===== src/rtl/cnn1d_pkg.sv =====
// Shared types and helpers for the 1D CNN pipeline stages.
// Holds the pooling mode/state enums and the constant clog2 helper.
package cnn1d_pkg;

    typedef enum logic {POOL_AVG = 1'b0, POOL_MAX = 1'b1} pool_mode_t;
    typedef enum logic {GP_ACCUM, GP_DRAIN} gpool_state_t;

    function automatic int clog2(input int n);
        int r;
        int v;
        r = 0;
        v = 1;
        while (v < n) begin
            v = v << 1;
            r = r + 1;
        end
        return r;
    endfunction

endpackage


===== src/rtl/gpool_lane.sv =====
// One channel's pooling accumulator: running sum (avg) or running max.
// A load with i_first set restarts the accumulator from the new sample.
module gpool_lane
    import cnn1d_pkg::*;
#(
    parameter int DATA_WIDTH = 12,
    parameter int ACC_W      = 20
) (
    input  logic                         clk,
    input  logic                         rst,
    input  logic                         i_load,
    input  logic                         i_first,
    input  pool_mode_t                   i_mode,
    input  logic signed [DATA_WIDTH-1:0] i_data,
    output logic signed [ACC_W-1:0]      o_acc
);

    logic signed [ACC_W-1:0] r_acc;
    logic signed [ACC_W-1:0] w_ext;

    assign w_ext = ACC_W'(i_data);
    assign o_acc = r_acc;

    always_ff @(posedge clk) begin
        if (rst) begin
            r_acc <= '0;
        end else if (i_load) begin
            if (i_first) begin
                r_acc <= w_ext;
            end else if (i_mode == POOL_MAX) begin
                r_acc <= (w_ext > r_acc) ? w_ext : r_acc;
            end else begin
                r_acc <= r_acc + w_ext;
            end
        end
    end

endmodule


===== src/rtl/gpool_mc.sv =====
// Multi-channel global pooling stage (avg/max per frame, interleaved input).
// Define GPOOL_ROUND_EN for round-half-up averaging instead of floor.
module gpool_mc
    import cnn1d_pkg::*;
#(
    parameter int DATA_WIDTH   = 12,
    parameter int POOL_SIZE    = 256,
    parameter int NUM_CHANNELS = 4,
    parameter int CHAN_WIDTH   = (clog2(NUM_CHANNELS) < 1) ? 1 : clog2(NUM_CHANNELS)
) (
    input  logic                         clk,
    input  logic                         rst,
    output logic                         gpool_ready_in,
    input  logic                         gpool_valid_in,
    input  logic signed [DATA_WIDTH-1:0] gpool_data_in,
    input  logic                         gpool_mode,
    input  logic                         gpool_ready_out,
    output logic                         gpool_valid_out,
    output logic signed [DATA_WIDTH-1:0] gpool_data_out,
    output logic [CHAN_WIDTH-1:0]        gpool_chan_out,
    output logic                         gpool_last_out
);

    localparam int SHIFT  = clog2(POOL_SIZE);
    localparam int ACC_W  = DATA_WIDTH + SHIFT;
    localparam int SAMP_W = (SHIFT < 1) ? 1 : SHIFT;
    localparam int RND    = (1 << SHIFT) >> 1;

    gpool_state_t            r_state;
    gpool_state_t            w_state_nxt;
    pool_mode_t              r_mode;
    pool_mode_t              w_mode;
    logic [CHAN_WIDTH-1:0]   r_chan_cnt;
    logic [SAMP_W-1:0]       r_samp_cnt;
    logic [CHAN_WIDTH-1:0]   r_drain_idx;

    logic                    w_accept;
    logic                    w_chan_wrap;
    logic                    w_samp_last;
    logic                    w_first;
    logic                    w_frame_end;
    logic                    w_hs;
    logic                    w_drain_last;
    logic [NUM_CHANNELS-1:0] w_load;
    logic signed [ACC_W-1:0] w_acc [NUM_CHANNELS];
    logic signed [ACC_W-1:0] w_sel;
    logic signed [DATA_WIDTH-1:0] w_avg;

    assign w_accept     = gpool_valid_in && (r_state == GP_ACCUM);
    assign w_chan_wrap  = (r_chan_cnt == CHAN_WIDTH'(NUM_CHANNELS - 1));
    assign w_samp_last  = (r_samp_cnt == SAMP_W'(POOL_SIZE - 1));
    assign w_first      = (r_samp_cnt == '0);
    assign w_frame_end  = w_accept && w_chan_wrap && w_samp_last;
    assign w_hs         = (r_state == GP_DRAIN) && gpool_ready_out;
    assign w_drain_last = (r_drain_idx == CHAN_WIDTH'(NUM_CHANNELS - 1));

    // The frame's mode comes straight from the port on its very first beat.
    assign w_mode = (w_first && r_chan_cnt == '0) ? pool_mode_t'(gpool_mode) : r_mode;

    for (genvar g = 0; g < NUM_CHANNELS; g++) begin : g_lane
        assign w_load[g] = w_accept && (r_chan_cnt == CHAN_WIDTH'(g));

        gpool_lane #(
            .DATA_WIDTH (DATA_WIDTH),
            .ACC_W      (ACC_W)
        ) u_lane (
            .clk     (clk),
            .rst     (rst),
            .i_load  (w_load[g]),
            .i_first (w_first),
            .i_mode  (w_mode),
            .i_data  (gpool_data_in),
            .o_acc   (w_acc[g])
        );
    end

    always_ff @(posedge clk) begin
        if (rst) begin
            r_state <= GP_ACCUM;
        end else begin
            r_state <= w_state_nxt;
        end
    end

    always_ff @(posedge clk) begin
        if (rst) begin
            r_mode <= POOL_AVG;
        end else if (w_accept && w_first && r_chan_cnt == '0) begin
            r_mode <= pool_mode_t'(gpool_mode);
        end
    end

    always_ff @(posedge clk) begin
        if (rst) begin
            r_chan_cnt  <= '0;
            r_samp_cnt  <= '0;
            r_drain_idx <= '0;
        end else if (r_state == GP_ACCUM) begin
            if (w_accept) begin
                r_chan_cnt <= w_chan_wrap ? '0 : r_chan_cnt + 1'b1;
                if (w_chan_wrap) begin
                    r_samp_cnt <= w_samp_last ? '0 : r_samp_cnt + 1'b1;
                end
            end
        end else if (w_hs) begin
            r_drain_idx <= w_drain_last ? '0 : r_drain_idx + 1'b1;
            r_chan_cnt  <= '0;
            r_samp_cnt  <= '0;
        end
    end

    always_comb begin
        w_sel = '0;
        for (int i = 0; i < NUM_CHANNELS; i++) begin
            if (r_drain_idx == CHAN_WIDTH'(i)) begin
                w_sel = w_acc[i];
            end
        end
    end

`ifdef GPOOL_ROUND_EN
    // One guard bit keeps the half-LSB add from overflowing the accumulator.
    logic signed [ACC_W:0] w_rnd;
    assign w_rnd = (ACC_W + 1)'(w_sel) + (ACC_W + 1)'(RND);
    assign w_avg = DATA_WIDTH'(w_rnd >>> SHIFT);
`else
    assign w_avg = DATA_WIDTH'(w_sel >>> SHIFT);
`endif

    always_comb begin
        w_state_nxt     = r_state;
        gpool_ready_in  = 1'b0;
        gpool_valid_out = 1'b0;
        gpool_data_out  = '0;
        gpool_chan_out  = '0;
        gpool_last_out  = 1'b0;
        unique case (r_state)
            GP_ACCUM: begin
                gpool_ready_in = 1'b1;
                if (w_frame_end) begin
                    w_state_nxt = GP_DRAIN;
                end
            end
            GP_DRAIN: begin
                gpool_valid_out = 1'b1;
                gpool_chan_out  = r_drain_idx;
                gpool_last_out  = w_drain_last;
                gpool_data_out  = (r_mode == POOL_MAX) ? DATA_WIDTH'(w_sel) : w_avg;
                if (w_hs && w_drain_last) begin
                    w_state_nxt = GP_ACCUM;
                end
            end
            default: w_state_nxt = GP_ACCUM;
        endcase
    end

endmodule


===== config.mk =====
export PLATFORM = ihp-sg13g2
export DESIGN_NAME = gpool_mc
export DESIGN_NICKNAME = d
export VERILOG_FILES = /design/src/rtl/cnn1d_pkg.sv /design/src/rtl/gpool_lane.sv /design/src/rtl/gpool_mc.sv
export SDC_FILE = /design/constraint.sdc
export NUM_CORES = 1
export LEC_CHECK = 0
export BUFFER_PORTS_ARGS = -buffer_cell sg13g2_buf_2
export CORE_UTILIZATION = 65
export CTS_CLUSTER_SIZE = 7
export DETAILED_ROUTE_END_ITERATION = 8
export PLACE_DENSITY_LB_ADDON = 0.12
export SKIP_LAST_GASP = 1
export SYNTH_ARGS = -nofsm -noshare
export SYNTH_HDL_FRONTEND = slang
export SYNTH_SLANG_ARGS = --single-unit

===== constraint.sdc =====
create_clock -name clk -period 5 [get_ports clk]
set_clock_uncertainty 0.2 [all_clocks]
set_input_delay 1.5 -clock clk [delete_from_list [all_inputs] [get_ports clk]]
set_output_delay 1.5 -clock clk [all_outputs]
set_load 0.01 [all_outputs]

# Yosys cells after proc, flatten, opt, wreduce, memory -nomap -nowiden
# Index checks and enable logic that the tools add are counted.
# Widths: inputs -> output; s select.
[word_totals]
wordCells = 92
regBits = 94
n_memories = 0
latchBits = 0
rom_bits = 0
ramBits = 0
output_inout_bits = 17
[classes]
n_lt_le_gt_ge = 4
add_sub_neg = 7
bitwise = 1
shifts = 0
n_div = 0
eq_ne = 12
mux = 36
n_reduce_logical = 23
n_mul = 0
[op_table]
columns = ["op", "n"]
rows = [
  ["$mux 20", 16],
  ["$add 20x12->20", 4],
  ["$gt 12x20->1", 4],
  ["$mux 8", 5],
  ["$mux 12", 2],
  ["$mux 2", 6],
  ["$reduce_and 2->1", 6],
  ["$logic_and 1x1->1", 11],
  ["$ne 3x2->1 const B", 3],
  ["$add 8x1->8 const B", 1],
  ["$eq 2x2->1 const B", 4],
  ["$eq 8x8->1 const B", 1],
  ["$logic_not 8->1", 1],
  ["$mux 1", 6],
  ["$add 2x1->2 const B", 2],
  ["$eq 2x1->1 const B", 2],
  ["$logic_not 2->1", 2],
  ["$reduce_bool 2->1", 2],
  ["$ne 3x3->1 const B", 1],
  ["$reduce_and 3->1", 1],
  ["$ne 2x1->1 const B", 1],
  ["$pmux 1 s2", 1],
  ["$not 1->1", 1],
]

# Logic depth before layout (Yosys ltp)
# Gate-level depths: netlist of run 1.
[logic_depth]
ltp_word = 7
mapped_depth = 16
mapped_depth_nobuf = 10

# Hierarchy
# From an unflattened synthesis of run 1, not the netlist that was laid out.
[hier_totals]
cells_unflattened = 1929
hier_area_um2 = 23745.9
[by_module_without_submodules]
columns = ["mod", "cells_per_inst", "area_per_inst_um2", "instances"]
rows = [
  ["gpool_lane", 444, 5293.9, 4],
  ["gpool_mc", 153, 2570.5, 1],
]

# Least setup slack after synthesis of run 1
# Ideal clock, no wire load.
[synth_timing]
kind = "input to register"
start = "input gpool_data_in[2]"
end = "register g_lane[1].u_lane.r_acc[18]"
arrival_time_ns = 3.186
cell_stages = 16
setup_slack_ns = 1.476
n_path_buf = 6
path_cell_list = "buf_8 -> or2_1 -> buf_4 -> and2_1 -> buf_4 -> a221oi_1 -> or3_1 -> buf_8 -> a221oi_1 -> or4_1 -> buf_8 -> or3_1 -> buf_8 -> nor4_2 -> o21ai_1 -> a221oi_1"
[synth_via]
elab_chain_len = 3
word_cells_on_any_way = 6
[synth_rtl]
columns = ["item", "line_no", "text"]
rows = [
  ["start: declaration", "gpool_mc.sv:15", "input logic signed [DATA_WIDTH-1:0] gpool_data_in,"],
  ["$gt 12x20->1 / $add 20x12->20 (equally long branches)", "gpool_lane.sv:31, gpool_lane.sv:33", ""],
  ["$ne 3x2->1 (no line) / $mux 20 (equally long branches)", "n/a", ""],
  ["$reduce_and 2->1 (no line) / $mux 20 (equally long branches)", "n/a", ""],
  ["end signal: assignment", "gpool_lane.sv:29", "r_acc <= w_ext;"],
  ["end signal: assignment", "gpool_lane.sv:31", "r_acc <= (w_ext > r_acc) ? w_ext : r_acc;"],
  ["end signal: assignment", "gpool_lane.sv:33", "r_acc <= r_acc + w_ext;"],
  ["end: declaration", "gpool_lane.sv:18", "logic signed [ACC_W-1:0] r_acc;"],
]
# Several ways; a longest one is shown, not always the timed one.
# A chain may end at the register's enable or synchronous reset.

# Worst setup path in the final report of run 1
[layout_timing]
start = "input gpool_data_in[1]"
end = "register g_lane[3].u_lane.r_acc[14]"
[layout_via]
elab_chain_len = 3
word_cells_on_any_way = 6
[layout_rtl]
columns = ["item", "line_no"]
rows = [
  ["$gt 12x20->1 / $add 20x12->20 (equally long branches)", "gpool_lane.sv:31, gpool_lane.sv:33"],
  ["$ne 3x2->1 (no line) / $mux 20 (equally long branches)", "n/a"],
  ["$reduce_and 2->1 (no line) / $mux 20 (equally long branches)", "n/a"],
  ["end signal: assignment", "gpool_lane.sv:29"],
  ["end signal: assignment", "gpool_lane.sv:31"],
  ["end signal: assignment", "gpool_lane.sv:33"],
  ["end: declaration", "gpool_lane.sv:18"],
]
# Several ways; a longest one is shown, not always the timed one.

==> impl_metrics.csv, run 1 <==
group,metric,value,unit
outcome,status,"complete, but fails checks",
outcome,violations,"fanout limit",
routing,drt_wl_total,52.86,mm
timing,tns,0,ns
cts,htreeDepth,4,
worst_setup_path,timing.rr.end,"g_lane[1].u_lane.o_acc[14]$_SDFFE_PP0P_",
routing,wl_per_cell,29.37,um
yosys,syn_area,20890,um^2
die,start_util,0.6586,
grt,grt_pass1_wl,80.86,mm
worst_setup_path,crit_arrival,3.92,ns
cells_and_area,register_area,4605,um^2
worst_setup_path,crit_path_start_kind,"primary input",
yosys,yosys-top-cells-count,"188 x nand2_1, 172 x o21ai_1, 159 x nor2_1, 149 x a21oi_1, 147 x buf_1",
pwr,leakage,720.4,nW
pwr,fin_total_pwr,2.204,mW
grt,gr-usage-all-layers,0.1520,
placement,gp_congestion,0.5716,
routing,viasPerCell,7.146,
cts,clockBufferDepth,2,
cells_and_area,drive_above_1_share,0.04333,
cts,clockRootBuffer,"buf_8",
yosys,synth.avg_cell_area,12.01,um^2
pwr,vdd_drop_max,6.559,mV
pwr,powerDensity,102.6,nW/um^2
worst_setup_path,crit_path_cell_trace,"buf_2 -> buf_1 -> buf_1 -> nor2_1 -> o21ai_1 -> nand2_1 -> a221oi_1 -> a221oi_1 -> nor3_2 -> buf_1 -> nor3_1 -> a21o_1 -> a21o_1 -> a221oi_1",
cells_and_area,multi_input_area,13500,um^2
cts,cts_tree,"built",
yosys,seq_area_frac_synth,0.2204,
worst_setup_path,crit_fanout,8,
worst_setup_path,cp.required,4.95,ns
timing,fanout_violations,1,
grt,antenna_found_initial,0,
placement,dp_slack,0.8477,ns
routing,drc,0,
die,pin_count,34,
worst_setup_path,critPathTopFamily,"compound AO/OA/AOI/OAI gates",
cells_and_area,n_fill_cell,1710,
worst_setup_path,end_kind,"flop",
cts,cts.clk_slew.worst_paths,0.03,ns
cts,numCtsBuffers,17,
job,maxCapViolCount,0,
yosys,netlist.area_leader.share,0.2204,
grt,first_global_vias,11897,
die,std_cell_rows,47,
yosys,synth_cell_types,38,
cts,cts_setup_buffers,0,
worst_setup_path,crit_type,"in2reg",
yosys,synth_seq_cells,94,
cts,clk_latency,0.30,ns
die,coreArea,31720,um^2
hold_path,hold_path.startpoint,"g_lane[1].u_lane.o_acc[7]$_SDFFE_PP0P_",
timing,worst_pin_slew,0.5839,ns
yosys,syn_inst,1740,
cts,post_cts_resized,0,
timing,setup_viol,0,
timing,grt_setup_unrepaired,"false",
routing,antenna_left,0,
timing,fin_ws,1.030,ns
hold_path,min_to,"g_lane[1].u_lane.o_acc[7]$_SDFFE_PP0P_",
yosys,synth_warnings,1,
worst_setup_path,r2r_slack,2.02,ns
die,die_h,214.3,um
worst_setup_path,critPathSlowestCell,"a221oi_1",
routing,drtPass1Iterations,5,
yosys,netlist_top_cells_area,"dfrbpq_1 22%, o21ai_1 7.5%, nand2_1 6.5%",
die,die-width,214.3,um
worst_setup_path,r2r_start,"g_lane[1].u_lane.o_acc[0]$_SDFFE_PP0P_",
timing,max_slew_margin,0.7671,
placement,io_buffers,33,
timing,slew_violations,0,
timing,min_period_over_period,0.7940,
cells_and_area,area_delta_synth_final,2.779,%
timing,fmax,251.9,MHz
cells_and_area,nets,1817,
worst_setup_path,critPathBufInv,4,
placement,hpwl,41.48,mm
worst_setup_path,ff2ff_path_depth,12,
worst_setup_path,slowest_delay,0.31,ns
yosys,synth_most_common_cell,"nand2_1",
timing,fin_crit,3.970,ns
grt,grt_max_degree,17,
routing,dr.first_iter.drc_count,1275,
cells_and_area,diodes,0,
hold_path,hold_path_depth,2,
die,nWellTaps,0,
routing,vias,12862,
timing,final-hold-violation-count,0,
hold_path,hold_class,"reg2reg",
cts,holdBufCountCts,0,
grt,grt_overflow,0,
yosys,yosys.area.top_type,"dfrbpq_1",
cts,numClockSinks,94,
yosys,synth_flop_cell,"dfrbpq_1",
die,die-area,45920,um^2
==> kinds of logic (layout without fill, tap and decap cells) <==
logic type,after synthesis,count (layout),share of synthesized area
simple gates,779,779,0.3340
compound gates,457,457,0.2216
buf+inv,323,290,0.1331
flops,94,94,0.2204
mux,67,67,0.07730
xor+xnor,19,19,0.01320
other cells,1,94,0.0003474
==> cells in the final DEF, fill, tap and decap left out, drive strengths merged <==
cell type	instances
buf	224
nand2	191
o21ai	172
nor2	162
a21oi	152
dfrbpq	94
tiehi	94
nor3	67
inv	66
nand2b	63
nand3	63
a22oi	56
a221oi	49
mux2	47
nor4	40
and2	37
nor2b	34
or2	31
nand4	29
a21o	28
mux4	20
or4	16
nand3b	15
and3	14
xnor2	11
or3	10
xor2	8
and4	7
==> sequential cells by signal (all words and copies together), names as in the netlist <==
name / flops
r_chan_cnt: 2
r_state: 1
r_mode: 1
r_samp_cnt: 8
r_drain_idx: 2
g_lane.u_lane.o_acc: 80
==> tightest hold or removal path: stages, from the launching register on <==
cell and delay, ns:
dfrbpq_1 0.18, o21ai_1 0.05, a21oi_1 0.05
==> cell type report <==
cell class                      instances  area share
Inverter                               64     0.01648
Tie cell                               94     0.03177
Timing Repair Buffer                  207     0.07317
Clock inverter                          2   0.0005070
Multi-Input combinational cell       1322      0.6287
Clock buffer                           17     0.03490
Sequential cell                        94      0.2144
==> stage by stage <==
step	cells	hold slack (ns)	utilization	cell area (um^2)
4_1_cts	1800	0.1277	0.6769	21470
5_1_grt	1800	0.1629	0.6769	21470
3_3_place_gp	1781	0.1087	0.6529	20710
6_report	1800	0.1235	0.6769	21470
3_5_place_dp	1781	0.1152	0.6529	20710
2_1_floorplan	1833	0.1181	-	21570
==> worst max path at each step <==
stage / from / end / slack (ns) / cells after the start
2_1_floorplan: gpool_data_in[2] / g_lane[1].u_lane.o_acc[18]$_SDFFE_PP0P_ / 1.48 / 16
3_3_place_gp: gpool_data_in[1] / g_lane[3].u_lane.o_acc[14]$_SDFFE_PP0P_ / 0.92 / 14
3_5_place_dp: gpool_data_in[1] / g_lane[3].u_lane.o_acc[14]$_SDFFE_PP0P_ / 0.85 / 14
4_1_cts: gpool_data_in[1] / g_lane[3].u_lane.o_acc[14]$_SDFFE_PP0P_ / 1.16 / 14
5_1_grt: gpool_data_in[1] / g_lane[3].u_lane.o_acc[14]$_SDFFE_PP0P_ / 0.86 / 14
6_report: gpool_data_in[1] / g_lane[3].u_lane.o_acc[14]$_SDFFE_PP0P_ / 1.03 / 14
==> metal layers <==
metal   vias up  part of all wire  wire (um)  global-route usage
Metal4       41             0.088       4647            0.006457
Metal2     5848              0.44      23080              0.3553
Metal3      817              0.47      24610              0.2532
Metal5        -            0.0098        519            0.002775
Metal1     6156                 -          -                   -
==> power by group <==
group	internal [mW]	switching, mW
clock	0.480	0.257
combinational	0.136	0.241
sequential	1.05	0.0343
total	1.67	0.532
Power figures use the tool's default switching activity.
==> inputs of run 2 (changes only) <==
==> constraint.sdc (replaced) <==
create_clock -name clk -period 4 [get_ports clk]
set_clock_uncertainty 0.2 [all_clocks]
set_input_delay 1.2 -clock clk [delete_from_list [all_inputs] [get_ports clk]]
set_output_delay 1.2 -clock clk [all_outputs]
set_load 0.01 [all_outputs]
==> impl_metrics.csv, run 2 (synthesis gave the netlist of run 1 again) <==
group,metric,value,unit
routing,vias,13149,
worst_setup_path,cp.required,3.97,ns
cells_and_area,layout_commonest_cell,"nand2_1",
timing,min_period_over_period,0.8734,
timing,worst_pin_slew,0.6040,ns
worst_setup_path,critPathSlowestCell,"o21ai_1",
timing,final-hold-violation-count,0,
worst_setup_path,slowest_delay,0.23,ns
cts,clockBufferDepth,2,
cts,clk_latency,0.31,ns
cts,numClockSinks,94,
placement,io_buffers,33,
worst_setup_path,crit_fanout,8,
pwr,powerDensity,127.8,nW/um^2
hold_path,hold_class,"reg2reg",
cts,clockRootBuffer,"buf_8",
worst_setup_path,critPathTopFamily,"buffers and inverters",
pwr,leakage,709.8,nW
pwr,comb_power_share,0.171,
routing,dr.first_iter.drc_count,1404,
routing,drtPass1Iterations,5,
grt,antenna_found_initial,0,
routing,wl_metal3,24.65,mm
cts,htreeDepth,4,
routing,drc,0,
pwr,vdd_drop_max,3.504,mV
grt,gr-usage-all-layers,0.1547,
placement,dpl-instance-area,20840,um^2
cells_and_area,drive_above_1_share,0.04458,
worst_setup_path,crit_path_start_kind,"primary input",
cells_and_area,nets,1834,
pwr,pwr-share-clk,0.335,
timing,setup_viol,0,
worst_setup_path,crit_type,"in2reg",
cts,cts_tree,"built",
routing,wl_metal4,5.430,mm
die,std_cell_rows,47,
cells_and_area,diodes,0,
cts,cts_setup_buffers,0,
pwr,swShare,0.2424,
timing,slew_violations,0,
pwr,p_int,2.091,mW
outcome,violations,"fanout limit",
cells_and_area,final_area,21600,um^2
timing,fmax,286.2,MHz
worst_setup_path,crit_arrival,3.46,ns
die,coreArea,31720,um^2
grt,grt_overflow,0,
die,die-area,45920,um^2
job,maxCapViolCount,0,
placement,dp_slack,0.3102,ns
routing,viasPerCell,7.237,
placement,gp_congestion,0.5470,
timing,fin_crit,3.494,ns
grt,first_global_vias,11951,
die,nWellTaps,0,
cts,post_cts_resized,0,
outcome,status,"complete, but fails checks",
die,start_util,0.6586,
worst_setup_path,critPathBufInv,5,
placement,hpwl,42.59,mm
timing,fin_ws,0.5063,ns
pwr,sequentialPowerShare,0.494,
cells_and_area,largest_reg_flops,80,
timing,fanout_violations,1,
cts,holdBufCountCts,0,
routing,wirelength_metal2,23.64,mm
pwr,fin_total_pwr,2.760,mW
worst_setup_path,end_kind,"flop",
timing,tns,0,ns
grt,grt_max_degree,17,
cells_and_area,most-common-layout-cells,"188 x nand2_1, 186 x buf_1, 172 x o21ai_1",
grt,grt_pass1_wl,82.32,mm
cells_and_area,area_delta_synth_final,3.370,%
die,pin_count,34,
timing,grt_setup_unrepaired,"false",
cts,cts.clk_slew.worst_paths,0.03,ns
die,die_h,214.3,um
routing,drt_wl_total,53.98,mm
timing,max_slew_margin,0.7591,
cts,numCtsBuffers,17,
routing,wl_per_cell,29.71,um
die,die-width,214.3,um
routing,antenna_left,0,
worst_setup_path,cpMostUsedCell,"buf_1",
worst_setup_path,crit_path_cell_trace,"buf_2 -> buf_1 -> buf_1 -> a22oi_1 -> o21ai_1 -> a21oi_2 -> nor4_2 -> nor4_2 -> nor2_1 -> buf_1 -> buf_1 -> mux2_1 -> o21ai_1 -> nand2_1 -> a21oi_1",
pwr,netSwitchingPower,0.6691,mW
==> run 2: worst register-to-register path, delay by kind of cell, from the launching register on <==
| family | cells | stage delay [ns] |
|---|---|---|
| AND/OR/NAND/NOR | 4 | 0.69 |
| AO/OA/AOI/OAI | 5 | 0.65 |
| buffers and inverters | 3 | 0.55 |
| flip-flops | 1 | 0.28 |
| multiplexers | 1 | 0.18 |
==> run 2: final timing paths <==
check                                                from                                 endpoint  slack (ns)  cells after the start
setup reg to reg   g_lane[1].u_lane.o_acc[0]$_SDFFE_PP0P_  g_lane[1].u_lane.o_acc[11]$_SDFFE_PP0P_        1.31                     13
setup / recovery                         gpool_data_in[0]  g_lane[0].u_lane.o_acc[11]$_SDFFE_PP0P_        0.51                     15
hold reg to reg   g_lane[3].u_lane.o_acc[15]$_SDFFE_PP0P_  g_lane[3].u_lane.o_acc[15]$_SDFFE_PP0P_        0.12                      2
hold / removal    g_lane[3].u_lane.o_acc[15]$_SDFFE_PP0P_  g_lane[3].u_lane.o_acc[15]$_SDFFE_PP0P_        0.12                      2
==> run 2: layer usage <==
layer,up-vias,part of all wire,GRT usage
Metal1,6185,-,-
Metal2,6052,0.44,0.3752
Metal3,892,0.46,0.2482
Metal4,20,0.10,0.006939
Metal5,-,0.0047,0.001387
==> run 2: power groups by stage <==
stage	registers [mW]	logic, mW	clock network (mW)
floorplan	1.33	0.399	0
global placement	1.37	0.444	0
detailed placement	1.37	0.454	0
CTS	1.36	0.457	0.931
global route	1.37	0.512	0.971
finish	1.36	0.472	0.925
==> run 2: through the flow <==
step | hold slack [ns] | util | cells
final | 0.1206 | 0.6808 | 1817
after global placement | 0.1009 | 0.6568 | 1798
after detailed placement | 0.1065 | 0.6568 | 1798
after CTS | 0.1165 | 0.6808 | 1817
after floorplan | 0.1181 | - | 1833
after global routing | 0.1368 | 0.6808 | 1817
==> run 2: final cells by class <==
| cell class | instances | area [um^2] |
|---|---|---|
| tie | 94 | 682.2 |
| inverter | 64 | 353.8 |
| clock inverter | 2 | 10.89 |
| multi-input combinational | 1322 | 13500 |
| timing repair buffer | 224 | 1695 |
| sequential | 94 | 4605 |
| clock buffer | 17 | 749.3 |
| fill | 1714 | 10130 |
